File: src/rtl/cmp_pkg.sv
`default_nettype none
// ---------------------------------------------------------------------------
// cmp_pkg : shared types and constants for the compare-and-sort sequencer
// Revision 1.0
// ---------------------------------------------------------------------------
package cmp_pkg;

  localparam int CMP_W         = 4;
  localparam int DEFAULT_DEPTH = 8;

  typedef enum logic [1:0] {
    LOAD  = 2'd0,
    SORT  = 2'd1,
    DRAIN = 2'd2
  } state_e;

endpackage
`default_nettype wire

File: src/rtl/mag_compare4.sv
`default_nettype none
// ---------------------------------------------------------------------------
// mag_compare4 : combinational unsigned 4-bit magnitude comparator
// Revision 1.0
// ---------------------------------------------------------------------------
module mag_compare4
  import cmp_pkg::*;
(
  input  logic [CMP_W-1:0] A,
  input  logic [CMP_W-1:0] B,
  output logic             A_gret,
  output logic             A_lt,
  output logic             A_eq
);

  always_comb begin
    A_gret = (A > B);
    A_lt   = (A < B);
    A_eq   = (A == B);
  end

endmodule
`default_nettype wire

File: src/rtl/cmp_sort_ctrl.sv
`default_nettype none
// ---------------------------------------------------------------------------
// cmp_sort_ctrl : loads a burst of 4-bit values, bubble-sorts it in place with
//                 one compare per clock, then streams the sorted burst out
// Revision 1.0
// ---------------------------------------------------------------------------
module cmp_sort_ctrl
  import cmp_pkg::*;
#(
  parameter int DEPTH   = DEFAULT_DEPTH,
  parameter bit DESCEND = 1'b0
) (
  input  logic             clk,
  input  logic             rst_n,
  input  logic             in_valid,
  input  logic [CMP_W-1:0] in_data,
  input  logic             in_last,
  output logic             in_ready,
  output logic             out_valid,
  output logic [CMP_W-1:0] out_data,
  output logic             out_last,
  input  logic             out_ready,
  output logic             busy,
  output logic             sorted
);

  localparam int            PW        = $clog2(DEPTH);
  localparam int            NW        = PW + 1;
  localparam logic [PW-1:0] LAST_SLOT = PW'(DEPTH - 1);

  state_e           state_q, state_d;
  logic [CMP_W-1:0] mem_q [DEPTH];
  logic [CMP_W-1:0] mem_d [DEPTH];
  logic [PW-1:0]    wr_ptr_q, wr_ptr_d;
  logic [PW-1:0]    rd_ptr_q, rd_ptr_d;
  logic [PW-1:0]    idx_q, idx_d;
  logic [PW-1:0]    pass_q, pass_d;
  logic [NW-1:0]    n_q, n_d;
  logic             swapped_q, swapped_d;
  logic             in_ready_q, in_ready_d;
  logic             out_valid_q, out_valid_d;
  logic             busy_q, busy_d;
  logic             sorted_q, sorted_d;

  logic [PW-1:0]    idx_nxt;
  logic [CMP_W-1:0] cmp_a, cmp_b;
  logic             cmp_gret, cmp_lt, cmp_eq;
  logic             do_swap, swap_any;
  logic             last_idx, last_pass, rd_last;

  assign idx_nxt = idx_q + 1'b1;
  assign cmp_a   = mem_q[idx_q];
  assign cmp_b   = mem_q[idx_nxt];

  mag_compare4 u_cmp (
    .A      (cmp_a),
    .B      (cmp_b),
    .A_gret (cmp_gret),
    .A_lt   (cmp_lt),
    .A_eq   (cmp_eq)
  );

  // Equal pairs are excluded explicitly so the sort stays stable
  assign do_swap   = !cmp_eq && (DESCEND ? cmp_lt : cmp_gret);
  assign swap_any  = swapped_q | do_swap;
  assign last_idx  = ({1'b0, idx_q}    == (n_q - NW'(2)));
  assign last_pass = ({1'b0, pass_q}   == (n_q - NW'(2)));
  assign rd_last   = ({1'b0, rd_ptr_q} == (n_q - NW'(1)));

  always_comb begin
    state_d     = state_q;
    mem_d       = mem_q;
    wr_ptr_d    = wr_ptr_q;
    rd_ptr_d    = rd_ptr_q;
    idx_d       = idx_q;
    pass_d      = pass_q;
    n_d         = n_q;
    swapped_d   = swapped_q;
    in_ready_d  = in_ready_q;
    out_valid_d = out_valid_q;
    busy_d      = busy_q;
    sorted_d    = 1'b0;

    case (state_q)
      LOAD: begin
        if (in_valid && in_ready_q) begin
          mem_d[wr_ptr_q] = in_data;
          wr_ptr_d        = wr_ptr_q + 1'b1;
          if (in_last || (wr_ptr_q == LAST_SLOT)) begin
            wr_ptr_d   = '0;
            n_d        = NW'(wr_ptr_q) + NW'(1);
            idx_d      = '0;
            pass_d     = '0;
            swapped_d  = 1'b0;
            in_ready_d = 1'b0;
            busy_d     = 1'b1;
            if (wr_ptr_q == '0) begin
              state_d     = DRAIN;
              out_valid_d = 1'b1;
              sorted_d    = 1'b1;
            end else begin
              state_d = SORT;
            end
          end
        end
      end

      SORT: begin
        if (do_swap) begin
          mem_d[idx_q]   = cmp_b;
          mem_d[idx_nxt] = cmp_a;
        end
        if (last_idx) begin
          idx_d     = '0;
          swapped_d = 1'b0;
          if (!swap_any || last_pass) begin
            pass_d      = '0;
            state_d     = DRAIN;
            out_valid_d = 1'b1;
            sorted_d    = 1'b1;
          end else begin
            pass_d = pass_q + 1'b1;
          end
        end else begin
          idx_d     = idx_nxt;
          swapped_d = swap_any;
        end
      end

      DRAIN: begin
        if (out_valid_q && out_ready) begin
          if (rd_last) begin
            rd_ptr_d    = '0;
            state_d     = LOAD;
            in_ready_d  = 1'b1;
            out_valid_d = 1'b0;
            busy_d      = 1'b0;
          end else begin
            rd_ptr_d = rd_ptr_q + 1'b1;
          end
        end
      end

      default: begin
        state_d     = LOAD;
        in_ready_d  = 1'b1;
        out_valid_d = 1'b0;
        busy_d      = 1'b0;
      end
    endcase
  end

  always_ff @(posedge clk or negedge rst_n) begin
    if (!rst_n) begin
      state_q     <= LOAD;
      for (int i = 0; i < DEPTH; i++) mem_q[i] <= '0;
      wr_ptr_q    <= '0;
      rd_ptr_q    <= '0;
      idx_q       <= '0;
      pass_q      <= '0;
      n_q         <= '0;
      swapped_q   <= 1'b0;
      in_ready_q  <= 1'b1;
      out_valid_q <= 1'b0;
      busy_q      <= 1'b0;
      sorted_q    <= 1'b0;
    end else begin
      state_q     <= state_d;
      mem_q       <= mem_d;
      wr_ptr_q    <= wr_ptr_d;
      rd_ptr_q    <= rd_ptr_d;
      idx_q       <= idx_d;
      pass_q      <= pass_d;
      n_q         <= n_d;
      swapped_q   <= swapped_d;
      in_ready_q  <= in_ready_d;
      out_valid_q <= out_valid_d;
      busy_q      <= busy_d;
      sorted_q    <= sorted_d;
    end
  end

  assign in_ready  = in_ready_q;
  assign out_valid = out_valid_q;
  assign out_data  = mem_q[rd_ptr_q];
  assign out_last  = out_valid_q && rd_last;
  assign busy      = busy_q;
  assign sorted    = sorted_q;

endmodule
`default_nettype wire

File: config.mk
export PLATFORM = asap7
export DESIGN_NAME = cmp_sort_ctrl
export DESIGN_NICKNAME = d
export VERILOG_FILES = /design/src/rtl/cmp_pkg.sv /design/src/rtl/mag_compare4.sv /design/src/rtl/cmp_sort_ctrl.sv
export SDC_FILE = /design/constraint.sdc
export NUM_CORES = 1
export LEC_CHECK = 0
export BUFFER_PORTS_ARGS = -buffer_cell BUFx2_ASAP7_75t_R
export CORE_AREA = 0.5 0.5 12.7 15.9
export CORNER = BC
export DETAILED_ROUTE_END_ITERATION = 8
export DIE_AREA = 0 0 13.2 16.4
export GPL_TIMING_DRIVEN = 0
export PLACE_DENSITY = 0.7
export REMOVE_ABC_BUFFERS = 1
export SLEW_MARGIN = 15
export SYNTH_ARGS = -nofsm -noshare
export SYNTH_HDL_FRONTEND = slang
export SYNTH_SLANG_ARGS = --single-unit
File: constraint.sdc
# times in ps, capacitances in fF
create_clock -name clk -period 720 [get_ports clk]
set_input_delay 72 -clock clk [delete_from_list [all_inputs] [get_ports clk]]
set_output_delay 72 -clock clk [all_outputs]
set_load 3 [all_outputs]
==> results.md, run 1 <==
* Outcome: complete, no violations
* TritonCTS Buffers at 5
* CTS tree: built
* Crit path from: idx_q[0]
* Root Driver: BUFx4
* Setup crit end kind: register
* Die footprint at 216 um^2
* Fin crit period at 406 ps
* Maximum fanout along the worst path at 32
* Gp weighted congestion at 0.618
* Maximum clock rate at 2460 MHz
* Worst Tran Pin Value at 194 ps
* Setup crit start kind: register
* Number of vias per cell at 8.83
* RR Startpoint: idx_q[0]
* H-Tree Depth at 2
* Final WL at 2350 um
* Fin. max-slew vios at 0
* Fraction of layout cells with a size suffix above 1 at 29.5%
* Antenna-violating nets left at 0
* Syn Std Cell Area at 90.6 um^2
* Nets at 787
* Post-route M2 wirelength at 757 um
* Area Overhead vs Synth at 4.25%
* Area share of the largest cell type after synthesis at 23.0%
* CTS Buffer Depth at 2
* Predominant post-synthesis flop cell: DFFASRHQNx1
* CTS Sinks at 55
* Yosys reg bits at 55
* Distinct cell type count after synthesis at 41
* Via count at 7,868
* DR pass1 iterations at 4
* FFs w/ async S/R, synth at 100%
* CP required at 764 ps
* Top Ports at 18
* Sequential cell area fraction in the yosys report at 23.0%
* Dominant cells by area after synthesis: DFFASRHQNx1, OA211x2, NAND2x1
* M3 Routed Length at 1270 um
* Vias in the first global route at 6,790
* Mapped Cells at 766
* Die height at 16.4 um
* Gr usage total at 13.0%
* Port Buf Inserts at 17
* Worst EP arrival at 451 ps
* Clock transition at path regs at 25 ps
* Starting density of the core at 49.3%
* Row count at 56
* N_diodes at 0
* Yosys warning total at 1
* Setup Buffers After CTS at 0
* Skew final at 5.22 ps
* Largest net degree at the start of global routing at 56
* Endpoints failing setup at 0
* Peak VDD IR at 4710 uV
* CTS Hold Bufs at 0
* Leading area contributor after synthesis: DFFASRHQNx1
* # resized after CTS at 0
* Critical path class: reg -> reg
* Grt ovf at 0
* Hold Startpoint: in_last
* Total power at 1.41 mW
* Core area at 184 um^2
* Fin crit share at 56.4%
* Leakage power at 55.1 nW
* Syn avg cell area at 0.118 um^2
* WL/cell at 2.64 um
* Pwr Density at 15,000 nW/um^2
* Worst hold path type: in -> reg
* RSZ-0062 raised after global routing: no
* DR DRC count at 0
* HPWL Detailed at 1690 um
* Worst skew pair latency at 49 ps
* Max cap viols at 0
* Sum Neg Setup Slack at 0 ps
* Chip width at 13.2 um
* Worst slew margin at 39.5%
* First-pass GRT wire length at 3570 um
* Fill count at 978
* M4 WL at 253 um
* Hold Vio Cnt, Final at 0
* Initial drt markers at 223
## synth_stat cells, types with 12 or more instances
library cell and number:
AO21x1 43, INVx1 56, AOI21x1 33, AND3x1 60, OAI21x1 12, OA21x2 53, NOR2x1 27, AO32x1 15
AND2x2 34, BUFx2 61, OR4x1 19, OR3x1 21, AO221x1 19, NAND2x1 79, DFFASRHQNx1 55, OR2x2 16
OA211x2 65, AND4x1 21
## through the flow
| step | setup WS, ps | hold WS (ps) | area, um^2 | instances | utilization, % |
|---|---|---|---|---|---|
| after detailed placement | 207 | 45.8 | 92.6 | 879 | 50.4 |
| final | 314 | 42.5 | 94.4 | 891 | 51.4 |
| after CTS | 205 | 42.5 | 93.5 | 887 | 50.9 |
| after global placement | 189 | 44.8 | 91.6 | 875 | 49.9 |
| after floorplan | 254 | 40.3 | 87.1 | 746 | - |
| after global routing | 308 | 42.0 | 94.4 | 891 | 51.4 |
## worst paths after layout
path                                     to  slack (ps)  depth (start not counted)
min in group asynchronous              busy          59                          1
worst max-delay path              mem_q[12]         314                          9
max in group asynchronous          in_ready         600                          1
worst max register to register    mem_q[12]         314                          9
worst min register to register     in_ready          45                          1
worst min-delay path            wr_ptr_q[0]          43                          3
## layout make-up
cell class	count	area [um^2]	share of cell area (%)
well taps	112	3.27	3.46
multi-input cells	577	61.3	64.9
inverters	59	2.62	2.78
tie cells	55	2.41	2.55
flip-flops and latches	55	20.8	22.1
clock inverters	2	0.175	0.185
repair buffers	25	3.11	3.29
clock buffers	6	0.744	0.787
## sequential cells by signal (all words and copies together), names as in the netlist
name	flops
busy	1
idx_q	3
in_ready	1
mem_q	32
n_q	4
out_valid	1
pass_q	3
rd_ptr_q	3
sorted	1
state_q	2
swapped_q	1
wr_ptr_q	3
## layer usage
layer  GRT usage, %  part of all wire (%)  vias up
M7                0                     0        -
M6                0                     0        0
M5             3.28                   3.1        2
M4             2.20                    11       78
M3             29.2                    54      660
M2             28.1                    32     4345
M1                -                     -     2783
## critical path, stage by stage, from the launching register on
cell	delay (ps)
DFFASRHQNx1	70
BUFx12	33
INVx2	35
OA211x2	56
OR3x1	26
OA21x2	21
AO32x1	25
AND2x2	45
OR5x1	40
OA211x2	28
## logic make-up (layout without fill, tap and decap cells)
family / count (synthesis) / in the layout / share of synthesized area, %
other: 1 / 55 / 0.0483
flip-flops: 55 / 55 / 23.0
AO/OA/AOI/OAI: 271 / 271 / 35.5
XOR/XNOR: 6 / 6 / 1.06
buffers and inverters: 133 / 92 / 9.32
AND/OR/NAND/NOR: 300 / 300 / 31.1
## power by group
| part | internal (mW) | total [mW] | switching [mW] |
|---|---|---|---|
| Combinational | 0.497 | 1.11 | 0.611 |
| Clock | 0.0282 | 0.0691 | 0.0409 |
| Sequential | 0.143 | 0.236 | 0.0934 |
| Total | 0.668 | 1.41 | 0.745 |
## layout by cell type (no fill, tap or decap), drive strengths merged
master     instances
NAND2             79
BUF               31
OA211             65
AO222              6
XNOR2              5
TIEHI             55
OR5                5
NOR2              28
OR2               16
AO221             19
AND3              60
AO211              5
AND5               2
OA222              2
OA31               1
OA33               1
OA21              53
AND2              37
INV               61
AOI21             33
DFFASRHQN         55
NOR3               9
OR4               19
AND4              21
AO21              43
AO32              15
XOR2               1
OR3               21
OAI22              1
AO22               3
AOI221             4
AOI211             6
OAI21             12
AOI22              2
NAND3              3
(Power assumes the default switching activity.)
==> inputs of run 2 (changes only) <==
PLACE_DENSITY = 0.72   (was 0.7)
clock period = 350 ps   (was 720 ps; I/O delays follow)
==> run 2 against run 1 <==
Effect of this change:
- count of clock-buffer cells in the layout stayed put
- worst hold slack worse by 37 ps
- die area stayed put
- cell area is 1.0% higher
- critical path depth is 2 higher
- largest power group unchanged
==> results.md, run 2 (synthesis gave the netlist of run 1 again) <==
* Outcome: complete, no violations
* CP required at 395 ps
* Area Overhead vs Synth at 5.33%
* Worst EP arrival at 391 ps
* Pwr Density at 31,400 nW/um^2
* Most frequent cells in the layout: NAND2x1, OA211x2, AND3x1
* Row count at 56
* HPWL Detailed at 1620 um
* Top Ports at 18
* CTS Sinks at 55
* Initial drt markers at 212
* Maximum fanout along the worst path at 22
* Critical-path top delay cell: DFFASRHQNx1
* Peak VDD IR at 11,800 uV
* Total power at 3.00 mW
* Worst hold margin at 5.43 ps
* Grt ovf at 0
* Fin. max-slew vios at 0
* Antenna-violating nets left at 0
* Via count at 7,822
* Max stage delay on crit path at 49 ps
* First-pass GRT wire length at 3550 um
* CTS Buffer Depth at 2
* Endpoints failing setup at 0
* Die footprint at 216 um^2
* Leakage power at 56.8 nW
* Worst hold path type: in -> reg
* Final WL at 2360 um
* Nets at 795
* Root Driver: BUFx4
* Worst Tran Pin Value at 199 ps
* Setup crit start kind: register
* Core area at 184 um^2
* Worst skew pair latency at 48 ps
* Max cap viols at 0
* Chip width at 13.2 um
* Leading cell type in the layout, fill and taps excluded: NAND2x1
* Fin crit period at 346 ps
* Worst slew margin at 37.8%
* Min-Delay Path Depth at 3
* Fin crit share at 98.9%
* Port Buf Inserts at 17
* Starting density of the core at 49.3%
* Ordered cell list for the critical path: BUFx12, BUFx12, BUFx12, AND2x2, AO211x2, AO221x1, OA211x2, OA211x2, AND2x6, OR5x1, OA211x2
* DR DRC count at 0
* Fraction of layout cells with a size suffix above 1 at 30.5%
* Clock transition at path regs at 26 ps
* Registers with the most flip-flops: mem_q x32, n_q x4
* Die height at 16.4 um
* Maximum clock rate at 2890 MHz
* TritonCTS Buffers at 5
* Number of vias per cell at 8.70
* DR pass1 iterations at 4
* Sum Neg Setup Slack at 0 ps
* Top reg by flops: mem_q
* Vias in the first global route at 6,620
* N_diodes at 0
* Critical path class: reg -> reg
* R2r worst-path depth at 11
* RSZ-0062 raised after global routing: yes
* Gp weighted congestion at 0.607
* Hold Vio Cnt, Final at 0
* CTS tree: built
* Skew final at 4.35 ps
* Largest net degree at the start of global routing at 56
* Gr usage total at 13.0%
* H-Tree Depth at 2
* WL/cell at 2.63 um
* Max reg flops at 32
* Setup crit end kind: register
[run 2: routing by layer]
layer  global-route usage (%)  vias up  part of all wire, %  wire length [um]
M7                          0        -                    0                 0
M5                       2.81        0                  2.4                57
M3                       28.4      653                   52              1230
M1                          -     2801                    -                 -
M6                          0        0                    0                 0
M2                       29.2     4318                   33               768
M4                       2.44       50                   13               302
[run 2: final timing paths]
| kind | startpoint | end | slack [ps] |
|---|---|---|---|
| max | idx_q[1] | mem_q[12] | 4 |
| min | in_last | wr_ptr_q[0] | 5 |
| max in group asynchronous | rst_n | in_ready | 271 |
| min in group asynchronous | rst_n | busy | 20 |
| max reg2reg | idx_q[1] | mem_q[12] | 4 |
| min reg2reg | in_ready | in_ready | 43 |
[run 2: stage by stage]
step | util [%] | area [um^2] | cells | worst slack, ps
2_1_floorplan | - | 87.1 | 746 | -116
3_3_place_gp | 49.9 | 91.6 | 875 | -178
3_5_place_dp | 50.6 | 93.0 | 880 | -151
4_1_cts | 51.6 | 94.8 | 894 | 0.948
5_1_grt | 51.9 | 95.4 | 899 | -0.542
6_report | 51.9 | 95.4 | 899 | 3.92
[run 2: area by class of cell]
class                      instances  area (um^2)
inverter                          59         2.64
tap                              112         3.27
tie                               55         2.41
fill                            1049         88.3
sequential                        55         20.8
timing repair buffer              31         3.54
multi-input combinational        579         61.8
clock inverter                     2        0.175
clock buffer                       6        0.744
[run 2: critical path: cells and delay by family, from the launching register on]
kind                   cells  cell delay, ps
AND/OR/NAND/NOR            3              79
AO/OA/AOI/OAI              5             132
buffers and inverters      3              70
flip-flops                 1              49
[run 2: where the power goes]
group | internal [mW] | switching [mW]
Sequential | 0.294 | 0.171
Combinational | 1.07 | 1.32
Clock | 0.0581 | 0.0858
Total | 1.42 | 1.58
[run 2: repair_timing]
item                                    CTS  global route
resized for setup                         4             2
endpoints found under the setup margin   41            28
gates cloned                              0             2
hold buffers                              0             0
setup buffers                             6             3
pin swaps                                 0             2
==> inputs of run 3 (changes only) <==
MAX_ROUTING_LAYER = M5   (was not set)
==> run 3 against run 2 <==
Effect of this change:
- cell count did not move
- via count fell by 0.26%
- setup slack improved by 0.22 ps
- largest cell class unchanged
==> results.md, run 3 (synthesis gave the netlist of run 1 again) <==
* Total power at 3.00 mW
* Worst hold margin at 5.03 ps
* Worst EP arrival at 380 ps
* Peak VDD IR at 11,700 uV
* Initial drt markers at 239
* Root Driver: BUFx4
* CTS Buffer Depth at 2
* Number of vias per cell at 8.68
* R2r worst-path depth at 11
* Gp weighted congestion at 0.689
* Vias in the first global route at 6,610
* Most frequent cells in the layout: NAND2x1, OA211x2, AND3x1
* Worst Tran Pin Value at 202 ps
* Sum Neg Setup Slack at 0 ps
* Min-Delay Path Depth at 3
* Hold Vio Cnt, Final at 0
* Gr usage total at 16.9%
* N_diodes at 0
* Registers with the most flip-flops: mem_q x32, n_q x4
* Pwr Density at 31,400 nW/um^2
* Via count at 7,802
* Row count at 56
* Starting density of the core at 49.3%
* Setup crit end kind: register
* TritonCTS Buffers at 5
* HPWL Detailed at 1620 um
* Fraction of layout cells with a size suffix above 1 at 30.5%
* DR pass1 iterations at 4
* Port Buf Inserts at 17
* CTS Sinks at 55
* Final WL at 2380 um
* FF/Latch Area at 20.8 um^2
* RSZ-0062 raised after global routing: yes
* Skew final at 5.14 ps
* Nets at 795
* Fill count at 1,049
* Setup crit start kind: register
* Maximum fanout along the worst path at 22
* Outcome: complete, no violations
* H-Tree Depth at 2
* Die footprint at 216 um^2
* DR DRC count at 0
* Fin crit period at 346 ps
* Grt ovf at 0
* Worst skew pair latency at 49 ps
* WL/cell at 2.64 um
* Die height at 16.4 um
* Top reg by flops: mem_q
* Leading cell type in the layout, fill and taps excluded: NAND2x1
* Worst slew margin at 36.9%
* Clock transition at path regs at 26 ps
* Area Overhead vs Synth at 5.33%
* Max reg flops at 32
* CTS tree: built
* Fin crit share at 98.8%
* Multi-input logic area at 61.8 um^2
* Chip width at 13.2 um
* Leakage power at 56.8 nW
* Endpoints failing setup at 0
* Max cap viols at 0
* First-pass GRT wire length at 3540 um
* Top Ports at 18
* Maximum clock rate at 2890 MHz
* Largest net degree at the start of global routing at 56
* Antenna-violating nets left at 0
* Fin. max-slew vios at 0
* Critical path class: reg -> reg
* CP required at 385 ps
* Core area at 184 um^2
* Worst hold path type: in -> reg
[run 3: cell counts in the layout (fill, tap and decap cells not counted)]
No cell type changed its count.
[run 3: per-stage QoR]
| step | area (um^2) | setup slack [ps] | cells | util (%) |
|---|---|---|---|---|
| 2_1_floorplan | 87.1 | -116 | 746 | - |
| 3_3_place_gp | 91.6 | -179 | 875 | 49.9 |
| 3_5_place_dp | 93.0 | -151 | 880 | 50.6 |
| 4_1_cts | 94.8 | 0.780 | 894 | 51.6 |
| 5_1_grt | 95.4 | -0.726 | 899 | 51.9 |
| 6_report | 95.4 | 4.15 | 899 | 51.9 |
[run 3: power breakdown]
group / total, mW / switching, mW / internal [mW]
logic: 2.39 / 1.32 / 1.07
clock network: 0.143 / 0.0853 / 0.0581
registers: 0.465 / 0.171 / 0.294
total: 3.00 / 1.57 / 1.42
[run 3: per-layer routing]
metal / routed length [um] / vias up / GRT usage, %
M7: 0 / - / -
M6: 0 / 0 / -
M5: 60 / 0 / 2.74
M4: 287 / 47 / 2.15
M3: 1240 / 640 / 28.4
M2: 789 / 4314 / 29.6
M1: - / 2801 / -
[run 3: worst max-delay path, stage by stage, from the launching register on]
cell         delay, ps
DFFASRHQNx1         49
BUFx12              22
BUFx12              21
BUFx12              22
NAND2x1              7
OA211x2             29
OR3x1               26
OA21x2              20
AO32x1              27
NAND2x1             38
AND2x6              29
OA211x2             24
[run 3: final timing paths]
check,end,start,slack (ps)
max in group asynchronous,in_ready,rst_n,269
worst min-delay path,wr_ptr_q[0],in_last,5
worst max-delay path,mem_q[11],idx_q[1],4
worst min register to register,in_ready,in_ready,43
min in group asynchronous,busy,rst_n,21
worst max register to register,mem_q[11],idx_q[1],4
[run 3: area by class of cell]
cell class	count	area share, %
Tap cell	112	3.42
Multi-Input combinational cell	579	64.8
Sequential cell	55	21.9
Tie cell	55	2.52
Timing Repair Buffer	31	3.71
Clock buffer	6	0.779
Inverter	59	2.77
Clock inverter	2	0.183
[run 3: what timing repair did]
| action | in CTS | in global routing |
|---|---|---|
| hold buffers | 0 | 0 |
| cloned | 0 | 2 |
| setup endpoints to repair | 41 | 28 |
| pin swaps | 0 | 2 |
| setup buffers | 6 | 3 |
| resized for setup | 4 | 2 |
